===== config.mk =====
export PLATFORM = ihp-sg13g2
export DESIGN_NAME = fp_operand_unpack
export DESIGN_NICKNAME = d
export VERILOG_FILES = /design/src/rtl/fp_operand_unpack.sv
export SDC_FILE = /design/constraint.sdc
export NUM_CORES = 1
export LEC_CHECK = 0
export BUFFER_PORTS_ARGS = -buffer_cell sg13g2_buf_4
export CAP_MARGIN = 5
export CORE_MARGIN = 22
export CORE_UTILIZATION = 60
export CTS_CLUSTER_SIZE = 8
export DETAILED_ROUTE_END_ITERATION = 8
export PLACE_DENSITY_LB_ADDON = 0.2
export SETUP_SLACK_MARGIN = 0.02
export SYNTH_ARGS = -nofsm -noshare
export SYNTH_HDL_FRONTEND = slang
export SYNTH_SLANG_ARGS = --single-unit

===== constraint.sdc =====
create_clock -name clk_i -period 2.4 [get_ports clk_i]
set_clock_uncertainty 0.15 [all_clocks]
set_input_delay 0.24 -clock clk_i [delete_from_list [all_inputs] [get_ports clk_i]]
set_output_delay 0.24 -clock clk_i [all_outputs]
set_load 0.02 [all_outputs]

===== src/rtl/fp_operand_unpack.sv =====
// Purpose: unpack an IEEE-754 single-precision operand pair into class, unbiased exponent and explicit-hidden-bit significand.
// Latency: 1 cycle for non-subnormal pairs, 1 + ceil(max(lz)/STEP) when a subnormal must be normalized (7 max with STEP=4).
// Backpressure: results are held in FULL until out_ready_i; input is accepted in IDLE or in FULL while draining.
//
// Ports:
//   clk_i, rstn_i            clock, async active-low reset
//   in_valid_i/in_ready_o    input handshake for rs1_i, rs2_i, rm_i
//   out_valid_o/out_ready_i  output handshake for all registered outputs
//   rs*_o, rm_o              raw operands and rounding mode, passed through
//   rs*Exp_o                 10-bit signed unbiased exponent
//   rs*Sig_o                 24-bit significand, leading 1 at bit 23 once valid
//   rs*Class_o               one-hot class: [0]ZERO [1]SUB [2]NORM [3]INF [4]SNAN [5]QNAN
module fp_operand_unpack #(
   parameter int STEP = 4
) (
   input  logic               clk_i,
   input  logic               rstn_i,
   input  logic               in_valid_i,
   output logic               in_ready_o,
   input  logic [31:0]        rs1_i,
   input  logic [31:0]        rs2_i,
   input  logic [2:0]         rm_i,
   output logic               out_valid_o,
   input  logic               out_ready_i,
   output logic [31:0]        rs1_o,
   output logic [31:0]        rs2_o,
   output logic signed [9:0]  rs1Exp_o,
   output logic signed [9:0]  rs2Exp_o,
   output logic [23:0]        rs1Sig_o,
   output logic [23:0]        rs2Sig_o,
   output logic [5:0]         rs1Class_o,
   output logic [5:0]         rs2Class_o,
   output logic [2:0]         rm_o
);

   localparam int CLS_ZERO = 0;
   localparam int CLS_SUB  = 1;
   localparam int CLS_NORM = 2;
   localparam int CLS_INF  = 3;
   localparam int CLS_SNAN = 4;
   localparam int CLS_QNAN = 5;

   typedef enum logic [1:0] {
      IDLE = 2'd0,
      NORM = 2'd1,
      FULL = 2'd2
   } state_t;

   typedef struct packed {
      logic [5:0]        cls;
      logic signed [9:0] ex;
      logic [23:0]       sig;
   } opnd_t;

   // Leading-zero count of a 24-bit value; the highest set bit wins.
   function automatic logic [4:0] lzc24(input logic [23:0] v);
      lzc24 = 5'd24;
      for (int i = 0; i < 24; i++) begin
         if (v[i]) lzc24 = 5'(23 - i);
      end
   endfunction

   function automatic opnd_t unpack(input logic [31:0] x);
      logic [7:0]  e;
      logic [22:0] f;
      e = x[30:23];
      f = x[22:0];
      unpack.cls = '0;
      // E-127 also yields -127 for zero and +128 for INF/NaN.
      unpack.ex  = $signed({2'b00, e}) - 10'sd127;
      unpack.sig = {1'b1, f};
      if (e == 8'd0) begin
         unpack.sig = {1'b0, f};
         if (f == 23'd0) begin
            unpack.cls[CLS_ZERO] = 1'b1;
         end else begin
            unpack.cls[CLS_SUB] = 1'b1;
            unpack.ex           = -10'sd126;
         end
      end else if (e == 8'hFF) begin
         if (f == 23'd0)    unpack.cls[CLS_INF]  = 1'b1;
         else if (f[22])    unpack.cls[CLS_QNAN] = 1'b1;
         else               unpack.cls[CLS_SNAN] = 1'b1;
      end else begin
         unpack.cls[CLS_NORM] = 1'b1;
      end
   endfunction

   // Only subnormals are shifted: a ZERO operand has no leading 1 and
   // would otherwise never finish normalizing.
   function automatic opnd_t norm_step(input opnd_t o);
      logic [4:0] lz;
      logic [4:0] k;
      lz = 5'd0;
      k  = 5'd0;
      norm_step = o;
      if (o.cls[CLS_SUB] && !o.sig[23]) begin
         lz = lzc24(o.sig);
         k  = (lz > 5'(STEP)) ? 5'(STEP) : lz;
         norm_step.sig = o.sig << k;
         norm_step.ex  = o.ex - $signed({5'b00000, k});
      end
   endfunction

   function automatic logic is_done(input opnd_t o);
      is_done = !o.cls[CLS_SUB] || o.sig[23];
   endfunction

   state_t      state_q, state_d;
   opnd_t       op1_q, op1_d, op2_q, op2_d;
   logic [31:0] rs1_q, rs1_d, rs2_q, rs2_d;
   logic [2:0]  rm_q, rm_d;

   opnd_t       new1, new2, nrm1, nrm2;
   logic        load;

   assign in_ready_o = (state_q == IDLE) || ((state_q == FULL) && out_ready_i);
   assign load       = in_valid_i && in_ready_o;

   assign new1 = unpack(rs1_i);
   assign new2 = unpack(rs2_i);
   assign nrm1 = norm_step(op1_q);
   assign nrm2 = norm_step(op2_q);

   always_comb begin
      state_d = state_q;
      op1_d   = op1_q;
      op2_d   = op2_q;
      rs1_d   = rs1_q;
      rs2_d   = rs2_q;
      rm_d    = rm_q;
      unique case (state_q)
         IDLE: ;
         NORM: begin
            op1_d = nrm1;
            op2_d = nrm2;
            if (is_done(nrm1) && is_done(nrm2)) state_d = FULL;
         end
         FULL: begin
            if (out_ready_i) state_d = IDLE;
         end
         default: state_d = IDLE;
      endcase
      // A load in FULL overrides the drain-to-IDLE transition above.
      if (load) begin
         op1_d   = new1;
         op2_d   = new2;
         rs1_d   = rs1_i;
         rs2_d   = rs2_i;
         rm_d    = rm_i;
         state_d = (new1.cls[CLS_SUB] || new2.cls[CLS_SUB]) ? NORM : FULL;
      end
   end

   always_ff @(posedge clk_i or negedge rstn_i) begin
      if (!rstn_i) begin
         state_q <= IDLE;
         op1_q   <= '0;
         op2_q   <= '0;
         rs1_q   <= '0;
         rs2_q   <= '0;
         rm_q    <= '0;
      end else begin
         state_q <= state_d;
         op1_q   <= op1_d;
         op2_q   <= op2_d;
         rs1_q   <= rs1_d;
         rs2_q   <= rs2_d;
         rm_q    <= rm_d;
      end
   end

   assign out_valid_o = (state_q == FULL);
   assign rs1_o       = rs1_q;
   assign rs2_o       = rs2_q;
   assign rm_o        = rm_q;
   assign rs1Exp_o    = op1_q.ex;
   assign rs2Exp_o    = op2_q.ex;
   assign rs1Sig_o    = op1_q.sig;
   assign rs2Sig_o    = op2_q.sig;
   assign rs1Class_o  = op1_q.cls;
   assign rs2Class_o  = op2_q.cls;

endmodule

Word-level counts from Yosys, hierarchy flattened
Index checks and enable logic that the tools add are counted.
{ "classes": {"n_lt_le_gt_ge": 2, "n_shift": 2, "reduce_logical": 24, "n_eq_ne": 7, "addsub": 4, "mux": 83} }
{ "op_table": {"columns": ["cell", "n"], "rows": [
  ["$mux W5", 50],
  ["$mux W34", 4],
  ["$mux W40", 2],
  ["$mux W36", 2],
  ["$shl A24 B5 Y24", 2],
  ["$logic_not A23 Y1", 2],
  ["$mux W10", 2],
  ["$sub A10 B6 Y10", 2],
  ["$sub A8 B7 Y9 const B", 2],
  ["$eq A8 B8 Y1 const B", 2],
  ["$logic_not A8 Y1", 2],
  ["$mux W4", 4],
  ["$mux W2", 6],
  ["$gt A5 B3 Y1 const B", 2],
  ["$mux W1", 10],
  ["$mux W3", 2],
  ["$pmux W2 S3", 1],
  ["$reduce_bool A2 Y1", 3],
  ["$logic_and A1 B1 Y1", 5],
  ["$logic_not A1 Y1", 4],
  ["$logic_or A1 B1 Y1", 4],
  ["$reduce_and A2 Y1", 2],
  ["$ne A3 B1 Y1 const B", 1],
  ["$ne A3 B3 Y1 const B", 1],
  ["other kinds (5)", 5]
]} }
{ "totals": {"output_inout_bits": 149, "regBits": 149, "elab_cells": 134, "in_bits": 71} }

Longest topological paths before layout
Gate-level depths: netlist of the first run.
{ "logic_depth": {"ltp_word": 34, "mapped_depth": 10, "ltp_nobuf": 6} }

Worst setup path before layout of the first run
Ideal clock, no wire load.
{ "synth_timing": {"kind": "reg2reg", "start": "register op1_q (netlist bit rs1Sig_o[21])", "end": "register op1_q (netlist bit rs1Sig_o[17])", "stages_incl_launch_ff": 10, "path_buffers": 3, "required_ns": 2.124, "arrival_ns": 1.198, "path_slack_ns": 0.926, "path_cell_list": "dfrbpq_1 -> buf_8 -> nor2b_1 -> o21ai_1 -> buf_2 -> buf_4 -> mux2_1 -> mux2_1 -> a221oi_1 -> a21oi_1"} }
{ "synth_via": {"elab_chain_len": 10} }
{ "synth_rtl": {"columns": ["element", "line_no", "rtl"], "rows": [
  ["start, declared", "110", "opnd_t op1_q, op1_d, op2_q, op2_d;"],
  ["start signal, assigned", "165", "op1_q <= op1_d;"],
  ["$mux W5 (3 in a row)", "59", "if (v[i]) lzc24 = 5'(23 - i);"],
  ["$mux W5", "97", "if (o.cls[CLS_SUB] && !o.sig[23]) begin"],
  ["$gt A5 B3 Y1", "99", "k = (lz > 5'(STEP)) ? 5'(STEP) : lz;"],
  ["$mux W5", "99", null],
  ["$shl A24 B5 Y24 (*)", "100", "norm_step.sig = o.sig << k;"],
  ["$mux W34 (*)", "97", null],
  ["$mux W34 (*)", "132", "unique case (state_q)"],
  ["$mux W40 (*)", "145", "if (load) begin"]
]} }
Mark *: on every way between the ends. The rest lies on a longest branch, timed or not. The select of a mux whose other input is x is not followed.
A chain may end at the register's enable or synchronous reset.

Worst setup path in the final report of the first run
{ "layout_timing": {"start": "register state_q[1]", "end": "register rm_q[2] (netlist: rm_o[2])"} }
{ "layout_via": {"elab_chain_len": 4, "word_cells_on_any_way": 5} }
{ "layout_rtl": {"columns": ["element", "line_no", "rtl"], "rows": [
  ["start, declared", "109", "state_t state_q, state_d;"],
  ["start signal, assigned", "164", "state_q <= state_d;"],
  ["$eq A2 B2 Y1", "117", "assign in_ready_o = (state_q == IDLE) || ((state_q == FULL) && out_ready_i);"],
  ["$logic_and A1 B1 Y1", "117", null],
  ["$logic_or A1 B1 Y1 (*)", "117", null],
  ["$logic_and A1 B1 Y1 (*)", "118", "assign load = in_valid_i && in_ready_o;"],
  ["end signal, assigned", "169", "rm_q <= rm_d;"],
  ["end, declared", "112", "logic [2:0] rm_q, rm_d;"]
]} }
Mark *: on every way between the ends. The rest lies on a longest branch, timed or not.

==> flow_metrics.tcl, run 1 <==
set metrics [dict create \
    status "finished with violations" \
    violations "fanout limit" \
    synthDominantAreaCellType "sg13g2_dfrbpq_1" \
    grt_antenna_before_repair 0 \
    first_global_vias 8710 \
    clock_power_share_pct 34.1 \
    cts_post_setup_buffers_inserted 0 \
    netlist_instances 941 \
    share_of_layout_cells_above_drive_strength_1_pct 21.7 \
    critPathKind "reg -> reg" \
    ctsResizeCount 0 \
    sequentialPowerShare_pct 47.5 \
    initial_core_util_pct 61.3 \
    routabilityCongestion 0.559 \
    firstDrtPassIters 5 \
    path_cells "nor2b_2, nor3_1, buf_1, buf_1, buf_1, mux2_1" \
    vias 8822 \
    syn-mean-instance-area_um2 16.7 \
    hold_viol 0 \
    worstSetupEndpointType "flop" \
    setup_repair_after_global_routing_missed_its_margin "no" \
    drv_fanout 1 \
    drt-vias-per-instance 6.76 \
    syn_to_final_growth_pct 36.2 \
    crit_path_start "state_q[1]" \
    mostFrequentLayoutCell "sg13g2_buf_4" \
    grt_pass1_wl_um 64800 \
    max-cap-violations 0 \
    detail_route.wl_per_cell_um 33.6 \
    critical_path.startpoint_type "flop" \
    place.port_buffers 219 \
    transition_time_of_the_tightest_slew_check_pin_ns 0.553 \
    synth_flop_cell "sg13g2_dfrbpq_1" \
    power.density_mw_per_mm2 398 \
    post-route-period-util_pct 81.1 \
    layout.cells.most_common_list "sg13g2_buf_4 (219), sg13g2_dfrbpq_1 (149), sg13g2_mux2_1 (105), sg13g2_o21ai_1 (98), sg13g2_buf_1 (98)" \
    setup_viol_count_final 0 \
    chipWidth_um 206 \
    setup-tns-final_ns 0 \
    slew_viol_final 0 \
    max_freq_mhz 513 \
    die_height_um 206 \
    synth.top_cells.by_area "sg13g2_dfrbpq_1 (47%), sg13g2_mux2_1 (12%), sg13g2_o21ai_1 (5.7%)" \
    worst_ir_drop_vdd_v 0.0266 \
    tap_cells 0 \
    cp_slowest_stage_delay_ns 0.44 \
    cts_tree "done" \
    netSwitchingFraction_pct 23.0 \
    grt_max_degree 17 \
    longest_clk_path_bufs 3 \
    timing.max_slew.rel_slack_pct 77.9 \
    synth.ff_latch_count 149 \
    global_route.usage.total_pct 13.5 \
    final_antenna_diode_count 0 \
    drt_wl_total_um 43900 \
    clk_pin_slew_worst_paths_ns 0.03 \
    layout.nets 1367 \
    drt_drc_violations_left 0 \
    synth-warning-count 1 \
    power_spent_charging_and_discharging_nets_mw 1.96 \
    synth_top_area_share_pct 46.5 \
    floorplan.rows 42 \
    worstPathBufferInverterCount 3 \
    timing.critical_path.arrival_ns 2.05 \
    overflow_left_after_global_routing 0 \
    io-pin-count 220 \
    ctsRootBufferMaster "sg13g2_buf_8" \
    routed_metal3_length_um 17800 \
    multiInputGateArea_mm2 0.00709 \
    postRouteAntennaNets 0 \
    route.layer.metal2.wl_um 22500 \
    design.die.area_mm2 0.0423 \
    timing.hold.worst.class "in -> reg" \
    layout.area.seq_mm2 0.00730 \
    p_leak_nw 479 \
    h-tree-depth 5 \
    most_prevalent_standard_cell_on_the_critical_path "sg13g2_buf_1" \
    critical-path-top-delay-family "buffers and inverters" \
    route.metal4.wl_um 3540 \
    comb_power_share_pct 18.4 \
    syn-num-nets 1012 \
    numCtsBuffers 49 \
    design.core.area_mm2 0.0256 \
    cp_data_required_time_ns 2.50 \
    hpwl_um 31700 \
    r2r_start "state_q[1]" \
    netlist-cell-type-count 35 \
    initialDrtViolationCount 841 \
    finalWorstPathRequiredPeriod_ns 1.95 \
    clk_latency_ns 0.37 \
    critical-path-slowest-cell "sg13g2_nor3_1" \
    num-fill-cells 913 \
    internal_power_mw 6.54 \
    cts.sinks 149 \
    hp-start "out_ready_i" \
    ys_seq_area_share_pct 46.5 \
    post_synth_instance_area_mm2 0.0157 \
    critical_path.max_fanout 8 \
    final_util_pct 83.4 \
]
what timing repair did:
| item | in CTS | in global routing |
|---|---|---|
| hold endpoints to repair | 120 | 0 |
| hold buffers | 68 | 0 |
| endpoints found under the setup margin | 0 | 0 |
worst reg2reg max path, delay by kind of cell, from the launching register on:
family                 cells  stage delay (ns)
and+or+nand+nor            2             0.56
buffers and inverters      3             0.70
DFF                        1             0.21
muxes                      1             0.21
power by group through the flow:
stage | sequential (mW) | combinational [mW] | clock (mW)
after global placement | 4.04 | 1.44 | 0
after CTS | 4.02 | 1.55 | 2.88
final | 4.04 | 1.56 | 2.90
after detailed placement | 4.04 | 1.47 | 0
after global routing | 4.07 | 1.67 | 3.02
after floorplan | 4.15 | 0.598 | 0
Yosys cell counts (3+ instances only):
master	n
sg13g2_buf_2	41
sg13g2_buf_4	15
sg13g2_nor4_1	25
sg13g2_xor2_1	4
sg13g2_or2_1	11
sg13g2_nor2_2	3
sg13g2_nand3b_1	5
sg13g2_nand3_1	27
sg13g2_xnor2_1	15
sg13g2_mux2_1	105
sg13g2_buf_8	8
sg13g2_nand2_1	81
sg13g2_a22oi_1	66
sg13g2_inv_1	65
sg13g2_a21o_1	16
sg13g2_nor2_1	45
sg13g2_nor3_1	18
sg13g2_nand2b_1	11
sg13g2_nand4_1	10
sg13g2_or3_1	3
sg13g2_and2_1	16
sg13g2_o21ai_1	98
sg13g2_a221oi_1	8
sg13g2_buf_1	23
sg13g2_dfrbpq_1	149
sg13g2_nor2b_1	13
sg13g2_a21oi_1	41
sg13g2_and4_1	4
sg13g2_or4_1	3
sg13g2_and3_1	4
stage by stage:
step                power [mW]  setup WS (ns)  area (um2)  std cells  hold WS [ns]
global route              8.76          0.329       21400       1305         0.101
global placement          5.48          0.513       18700       1177         0.127
floorplan                 4.74          0.926       15700        941         0.172
finish                    8.50          0.452       21400       1305         0.106
CTS                       8.45          0.513       21400       1305        0.0900
detailed placement        5.51          0.438       18700       1177         0.132
metal layers:
metal | vias to the layer above | GRT usage (%) | share of wire [%]
Metal1 | 4150 | - | -
Metal2 | 4192 | 35.7 | 51
Metal3 | 472 | 19.2 | 41
Metal4 | 8 | 1.26 | 8.1
Metal5 | - | 0 | 0.059
sequential cells by signal (all words and copies together), names as in the netlist:
signal,flops
rs1Exp_o,10
rs2Sig_o,24
rs1Sig_o,24
rs2Exp_o,10
rm_o,3
rs1_o,32
rs1Class_o,6
rs2_o,32
rs2Class_o,6
state_q,2
logic make-up after synthesis:
group,count (synthesis),share of synthesized area (%)
buffers and inverters,152,8.28
AOI/OAI and AO/OA,230,14.7
DFF,149,46.5
xor gates and xnor gates,19,1.76
and+or+nand+nor,284,16.1
muxes,107,12.6
worst paths after layout:
kind                       slack, ns             to  cells past startpoint
setup / recovery                0.45        rm_o[2]                      6
hold / removal                  0.11     state_q[1]                      5
setup reg to reg                0.45        rm_o[2]                      6
hold reg to reg                 0.14  rs2Class_o[5]                      2
max in group asynchronous       1.01    rs1Exp_o[0]                      5
min in group asynchronous       0.30    rs2Exp_o[3]                      2
final cells by class:
| cell class | instances | area share, % |
|---|---|---|
| timing repair buffer | 391 | 23.7 |
| multi-input combinational | 640 | 33.2 |
| clock inverter | 11 | 0.280 |
| sequential | 149 | 34.2 |
| inverter | 65 | 1.66 |
| clock buffer | 49 | 7.04 |
No activity file was read; power rests on OpenSTA's default activity.
==> run 2: changes to the inputs <==
--- a/config.mk
+++ b/config.mk
@@ -8,7 +8,7 @@
 export BUFFER_PORTS_ARGS = -buffer_cell sg13g2_buf_4
 export CAP_MARGIN = 5
 export CORE_MARGIN = 22
-export CORE_UTILIZATION = 60
+export CORE_UTILIZATION = 50
 export CTS_CLUSTER_SIZE = 8
 export DETAILED_ROUTE_END_ITERATION = 8
 export PLACE_DENSITY_LB_ADDON = 0.2
==> constraint.sdc (replaced) <==
create_clock -name clk_i -period 1.57 [get_ports clk_i]
set_clock_uncertainty 0.15 [all_clocks]
set_input_delay 0.157 -clock clk_i [delete_from_list [all_inputs] [get_ports clk_i]]
set_output_delay 0.157 -clock clk_i [all_outputs]
set_load 0.02 [all_outputs]
==> run 2 against run 1 <==
Compared with the run above: maximum frequency grew 24%; the run still ends with fanout limit unresolved; total power grew 54%; via count grew 0.86%; critical endpoint is now rs1Exp_o[9]; global-route usage shrank 1.6 points; largest cell class unchanged; clock power grew 52%; cell count grew 5.6%.
==> flow_metrics.tcl, run 2 (same netlist as run 1, synthesis figures left out) <==
set metrics [dict create \
    status "finished with violations" \
    violations "fanout limit" \
    clk_pin_slew_worst_paths_ns 0.03 \
    initial_core_util_pct 51.1 \
    design.die.area_mm2 0.0489 \
    comb_power_share_pct 19.4 \
    ff2ff_path_depth 8 \
    die_height_um 221 \
    sequentialPowerShare_pct 46.8 \
    final_antenna_diode_count 0 \
    postRouteAntennaNets 0 \
    critical-path-slowest-cell "sg13g2_a221oi_1" \
    fin_ws_ns 0.000927 \
    setup-tns-final_ns 0 \
    place.port_buffers 219 \
    floorplan.rows 46 \
    io-pin-count 220 \
    r2r_start "rs1Sig_o[22]" \
    netSwitchingFraction_pct 23.0 \
    cp-endpoint "rs1Exp_o[9]" \
    vias 8898 \
    clk_latency_ns 0.37 \
    cts_tree "done" \
    drt_wl_total_um 44800 \
    hpwl_um 33900 \
    post-route-period-util_pct 99.9 \
    hold_viol 0 \
    grt_max_degree 17 \
    timing.critical_path.arrival_ns 1.67 \
    drv_fanout 1 \
    num-fill-cells 1354 \
    worstSetupEndpointType "flop" \
    share_of_layout_cells_above_drive_strength_1_pct 25.1 \
    place_ws_ns -0.0347 \
    detail_route.wl_per_cell_um 32.5 \
    critical_path_cell_count 8 \
    firstDrtPassIters 5 \
    power_spent_charging_and_discharging_nets_mw 3.01 \
    chipWidth_um 221 \
    finalWorstPathRequiredPeriod_ns 1.57 \
    cp_slowest_stage_delay_ns 0.25 \
    internal_power_mw 10.1 \
    first_global_vias 8930 \
    setup_viol_count_final 0 \
    crit_path_start "rs1Sig_o[22]" \
    p_leak_nw 740 \
    layout.cells.most_common_list "sg13g2_buf_4 (230), sg13g2_dfrbpq_1 (146), sg13g2_buf_1 (124), sg13g2_mux2_1 (105), sg13g2_o21ai_1 (98)" \
    critical_path.max_fanout 7 \
    worstPathBufferInverterCount 2 \
    critical-path-top-delay-family "compound AO/OA/AOI/OAI gates" \
    ctsRootBufferMaster "sg13g2_buf_8" \
    design.core.area_mm2 0.0307 \
    clock_power_share_pct 33.8 \
    global_route.usage.total_pct 12.0 \
    grt_antenna_before_repair 0 \
    numCtsBuffers 49 \
    path_cells "buf_2, or2_1, a221oi_1, nand4_1, buf_2, nor2_1, a21o_1, a21oi_2" \
    drt-vias-per-instance 6.46 \
    initialDrtViolationCount 628 \
    longest_clk_path_bufs 3 \
    slew_viol_final 0 \
    max-cap-violations 0 \
    r2r_slack_ns 0.0009 \
    tap_cells 0 \
    cts.sinks 149 \
    critPathKind "reg -> reg" \
    max_freq_mhz 637 \
    grt_pass1_wl_um 66000 \
    routabilityCongestion 0.564 \
    worst_ir_drop_vdd_v 0.0132 \
    layout.nets 1440 \
    timing.hold.worst.class "in -> reg" \
    overflow_left_after_global_routing 0 \
    syn_to_final_growth_pct 41.6 \
    final_util_pct 72.3 \
    cp_data_required_time_ns 1.67 \
    critical_path.startpoint_type "flop" \
    transition_time_of_the_tightest_slew_check_pin_ns 0.261 \
    mostFrequentLayoutCell "sg13g2_buf_4" \
    drt_drc_violations_left 0 \
    setup_repair_after_global_routing_missed_its_margin "yes" \
    power.density_mw_per_mm2 589 \
    timing.max_slew.rel_slack_pct 89.6 \
    r2r-end "rs1Exp_o[9]" \
    most_prevalent_standard_cell_on_the_critical_path "sg13g2_buf_2" \
    h-tree-depth 5 \
]
-- run 2: how the worst min path moves through the flow --
stage / from / to / cells past startpoint
3_5_place_dp: rs2Class_o[3] / rs2Class_o[3] / 2
4_1_cts: in_valid_i / rs1Class_o[1] / 5
2_1_floorplan: rstn_i / rm_o[0] / 0
6_report: in_valid_i / rs1Class_o[1] / 5
3_3_place_gp: rs2_o[29] / rs2_o[29] / 2
5_1_grt: in_valid_i / rs1Class_o[1] / 5
-- run 2: worst register-to-register path: cells and delay by family (launching register included) --
kind	cells	stage delay (ns)
AOI/OAI and AO/OA	3	0.44
and+or+nand+nor	3	0.42
buffers and inverters	2	0.26
DFF	1	0.18
-- run 2: timing repair --
item	in CTS	in global routing
setup buffers	3	14
gates resized for setup	5	31
endpoints found under the setup margin	16	61
hold endpoints to repair	140	0
pin swaps	2	11
hold buffers	69	0
-- run 2: final cells by class --
class | instances | area, um2 | share of cell area (%)
inverters | 65 | 354 | 1.59
multi-input cells | 640 | 7170 | 32.3
flip-flops and latches | 149 | 7300 | 32.9
repair buffers | 464 | 5820 | 26.2
clock buffers | 49 | 1500 | 6.77
clock inverters | 11 | 59.9 | 0.270
-- run 2: power by group through the flow --
stage	clock network [mW]	logic [mW]	registers, mW
after floorplan	0	0.915	6.34
after global placement	0	2.35	6.12
after detailed placement	0	2.38	6.13
final	4.42	2.54	6.11
after CTS	4.41	2.51	6.10
after global routing	4.60	2.72	6.17
-- run 2: per-layer routing --
layer | up-vias | global-route usage [%] | wire [um] | share of wire, %
Metal1 | 4301 | - | - | -
Metal2 | 4256 | 31.3 | 23800 | 53
Metal3 | 337 | 17.8 | 18800 | 42
Metal4 | 4 | 0.347 | 2140 | 4.8
Metal5 | - | 0 | 22 | 0.049
-- run 2: through the flow --
stage	hold WS, ns	instances	power, mW	cell area [um2]
after detailed placement	0.132	1232	8.51	19200
final	0.0892	1378	13.1	22200
after floorplan	0.103	941	7.25	15700
after CTS	0.0553	1364	13.0	22000
after global routing	0.0812	1378	13.5	22200
after global placement	0.131	1231	8.47	19200
==> run 3: changes to the inputs <==
--- a/config.mk
+++ b/config.mk
@@ -11,7 +11,7 @@
 export CORE_UTILIZATION = 50
 export CTS_CLUSTER_SIZE = 8
 export DETAILED_ROUTE_END_ITERATION = 8
-export PLACE_DENSITY_LB_ADDON = 0.2
+export PLACE_DENSITY = 0.86
 export SETUP_SLACK_MARGIN = 0.02
 export SYNTH_ARGS = -nofsm -noshare
 export SYNTH_HDL_FRONTEND = slang
==> constraint.sdc (replaced) <==
create_clock -name clk_i -period 1.8 [get_ports clk_i]
set_clock_uncertainty 0.15 [all_clocks]
set_input_delay 0.18 -clock clk_i [delete_from_list [all_inputs] [get_ports clk_i]]
set_output_delay 0.18 -clock clk_i [all_outputs]
set_load 0.02 [all_outputs]
==> run 3 against run 2 <==
Compared with the run above: die area is the same; the flow still finishes with violations (fanout limit); combinational power shrank 15%; flip-flop and latch count is the same; via count grew 0.61%; critical path type unchanged; total power shrank 13%.
==> flow_metrics.tcl, run 3 (same netlist as run 1, synthesis figures left out) <==
set metrics [dict create \
    clk_pin_slew_worst_paths_ns 0.03 \
    worstSetupEndpointType "flop" \
    design.die.area_mm2 0.0489 \
    power_mw 11.4 \
    grt_antenna_before_repair 1 \
    grt_max_degree 17 \
    drv_fanout 1 \
    ctsRootBufferMaster "sg13g2_buf_8" \
    layout.nets 1399 \
    setup-tns-final_ns 0 \
    violations "fanout limit" \
    io-pin-count 220 \
    transition_time_of_the_tightest_slew_check_pin_ns 0.382 \
    slew_viol_final 0 \
    timing.hold.ws_ns 0.0477 \
    critical-path-top-delay-family "buffers and inverters" \
    grt_pass1_wl_um 66200 \
    first_global_vias 8678 \
    h-tree-depth 5 \
    hold_viol 0 \
    chipWidth_um 221 \
    global_route.usage.total_pct 12.0 \
    mostFrequentLayoutCell "sg13g2_buf_4" \
    drt_wl_total_um 44800 \
    final_util_pct 70.6 \
    route.layer.metal2.wl_um 23100 \
    p_leak_nw 780 \
    vias 8952 \
    overflow_left_after_global_routing 0 \
    syn_to_final_growth_pct 38.3 \
    worst_ir_drop_vdd_v 0.00659 \
    max-cap-violations 0 \
    postRouteAntennaNets 0 \
    timing.hold.worst.class "in -> reg" \
    cts_tree "done" \
    power.density_mw_per_mm2 524 \
    cp_data_required_time_ns 1.85 \
    routed_metal3_length_um 18100 \
    path_cells "nor2b_2, nor3_1, buf_2, buf_1, buf_1, buf_1, nand2_1, o21ai_1" \
    initialDrtViolationCount 726 \
    initial_core_util_pct 51.1 \
    place.port_buffers 219 \
    drt-vias-per-instance 6.69 \
    layout.cells.most_common_list "sg13g2_buf_4 (221), sg13g2_dfrbpq_1 (149), sg13g2_buf_1 (113), sg13g2_mux2_1 (105), sg13g2_o21ai_1 (98)" \
    tap_cells 0 \
    route.metal4.wl_um 3580 \
    status "finished with violations" \
    critical_path.max_fanout 8 \
    critical-path-slowest-cell "sg13g2_dfrbpq_1" \
    cp_slowest_stage_delay_ns 0.22 \
    critPathKind "reg -> reg" \
    drt_drc_violations_left 0 \
    cts.sinks 149 \
    max_freq_mhz 598 \
    longest_clk_path_bufs 3 \
    timing.critical_path.arrival_ns 1.72 \
    routabilityCongestion 0.557 \
    clk_latency_ns 0.38 \
    hpwl_um 33100 \
    critical_path.startpoint_type "flop" \
    setup_viol_count_final 0 \
    design.core.area_mm2 0.0307 \
    most_prevalent_standard_cell_on_the_critical_path "sg13g2_buf_1" \
    setup_repair_after_global_routing_missed_its_margin "no" \
    share_of_layout_cells_above_drive_strength_1_pct 22.7 \
    worstPathBufferInverterCount 4 \
    die_height_um 221 \
    finalWorstPathRequiredPeriod_ns 1.67 \
    numCtsBuffers 49 \
    floorplan.rows 46 \
    firstDrtPassIters 4 \
    timing.max_slew.rel_slack_pct 84.8 \
    detail_route.wl_per_cell_um 33.5 \
    post-route-period-util_pct 92.9 \
]
==> run 3: changes by cell type in the layout (fill, tap and decap cells not counted), moves of 4 or more <==
cell / change
sg13g2_buf_1: -11
sg13g2_buf_2: -17
sg13g2_nor4_2: -4
sg13g2_buf_4: -9
sg13g2_nor4_1: +4
==> run 3: worst paths after layout <==
kind                                  start     endpoint  slack [ns]  depth (start not counted)
worst max register to register   state_q[1]  rs1Sig_o[3]        0.13                          8
worst min-delay path            out_ready_i   state_q[1]        0.05                          5
min in group asynchronous            rstn_i    rs2_o[30]        0.38                          3
max in group asynchronous            rstn_i      rm_o[0]        0.68                          4
worst max-delay path             state_q[1]  rs1Sig_o[3]        0.13                          8
worst min register to register    rs2_o[29]    rs2_o[29]        0.14                          2
==> run 3: cell type report <==
cell class	count	area [um2]
fillers	1290	9020
flip-flops and latches	149	7300
multi-input cells	640	7100
repair buffers	423	5370
clock buffers	49	1500
inverters	65	354
clock inverters	11	59.9
diodes	1	5.44
==> run 3: where the power goes <==
group,internal (mW),total (mW),switching [mW]
Combinational,1.06,2.15,1.10
Clock,2.65,3.86,1.21
Sequential,5.03,5.35,0.320
Total,8.74,11.4,2.63
==> run 3: metal layers <==
metal / track usage (%) / share of wire, % / up-vias
Metal1: - / - / 4218
Metal2: 31.9 / 52 / 4207
Metal3: 16.9 / 40 / 523
Metal4: 1.07 / 8.0 / 4
Metal5: 0 / 0.069 / -
==> run 3: through the flow <==
stage,cells,setup slack [ns],cell area [um2]
after floorplan,941,0.326,15700
after global placement,1202,0.195,18900
after detailed placement,1202,0.103,18900
after CTS,1330,0.0883,21600
after global routing,1338,0.0299,21700
final,1338,0.128,21700
==> run 3: repair_timing <==
action | CTS | global route
hold endpoints to repair | 138 | 0
gates resized for setup | 0 | 4
setup buffers | 0 | 7
hold buffers | 68 | 0
setup endpoints to repair | 0 | 19
==> run 3: worst min-delay path: cells and delay by family <==
family,cells,cell delay [ns]
AO/OA/AOI/OAI,2,0.15
AND/OR/NAND/NOR,2,0.13
buffers and inverters,1,0.07
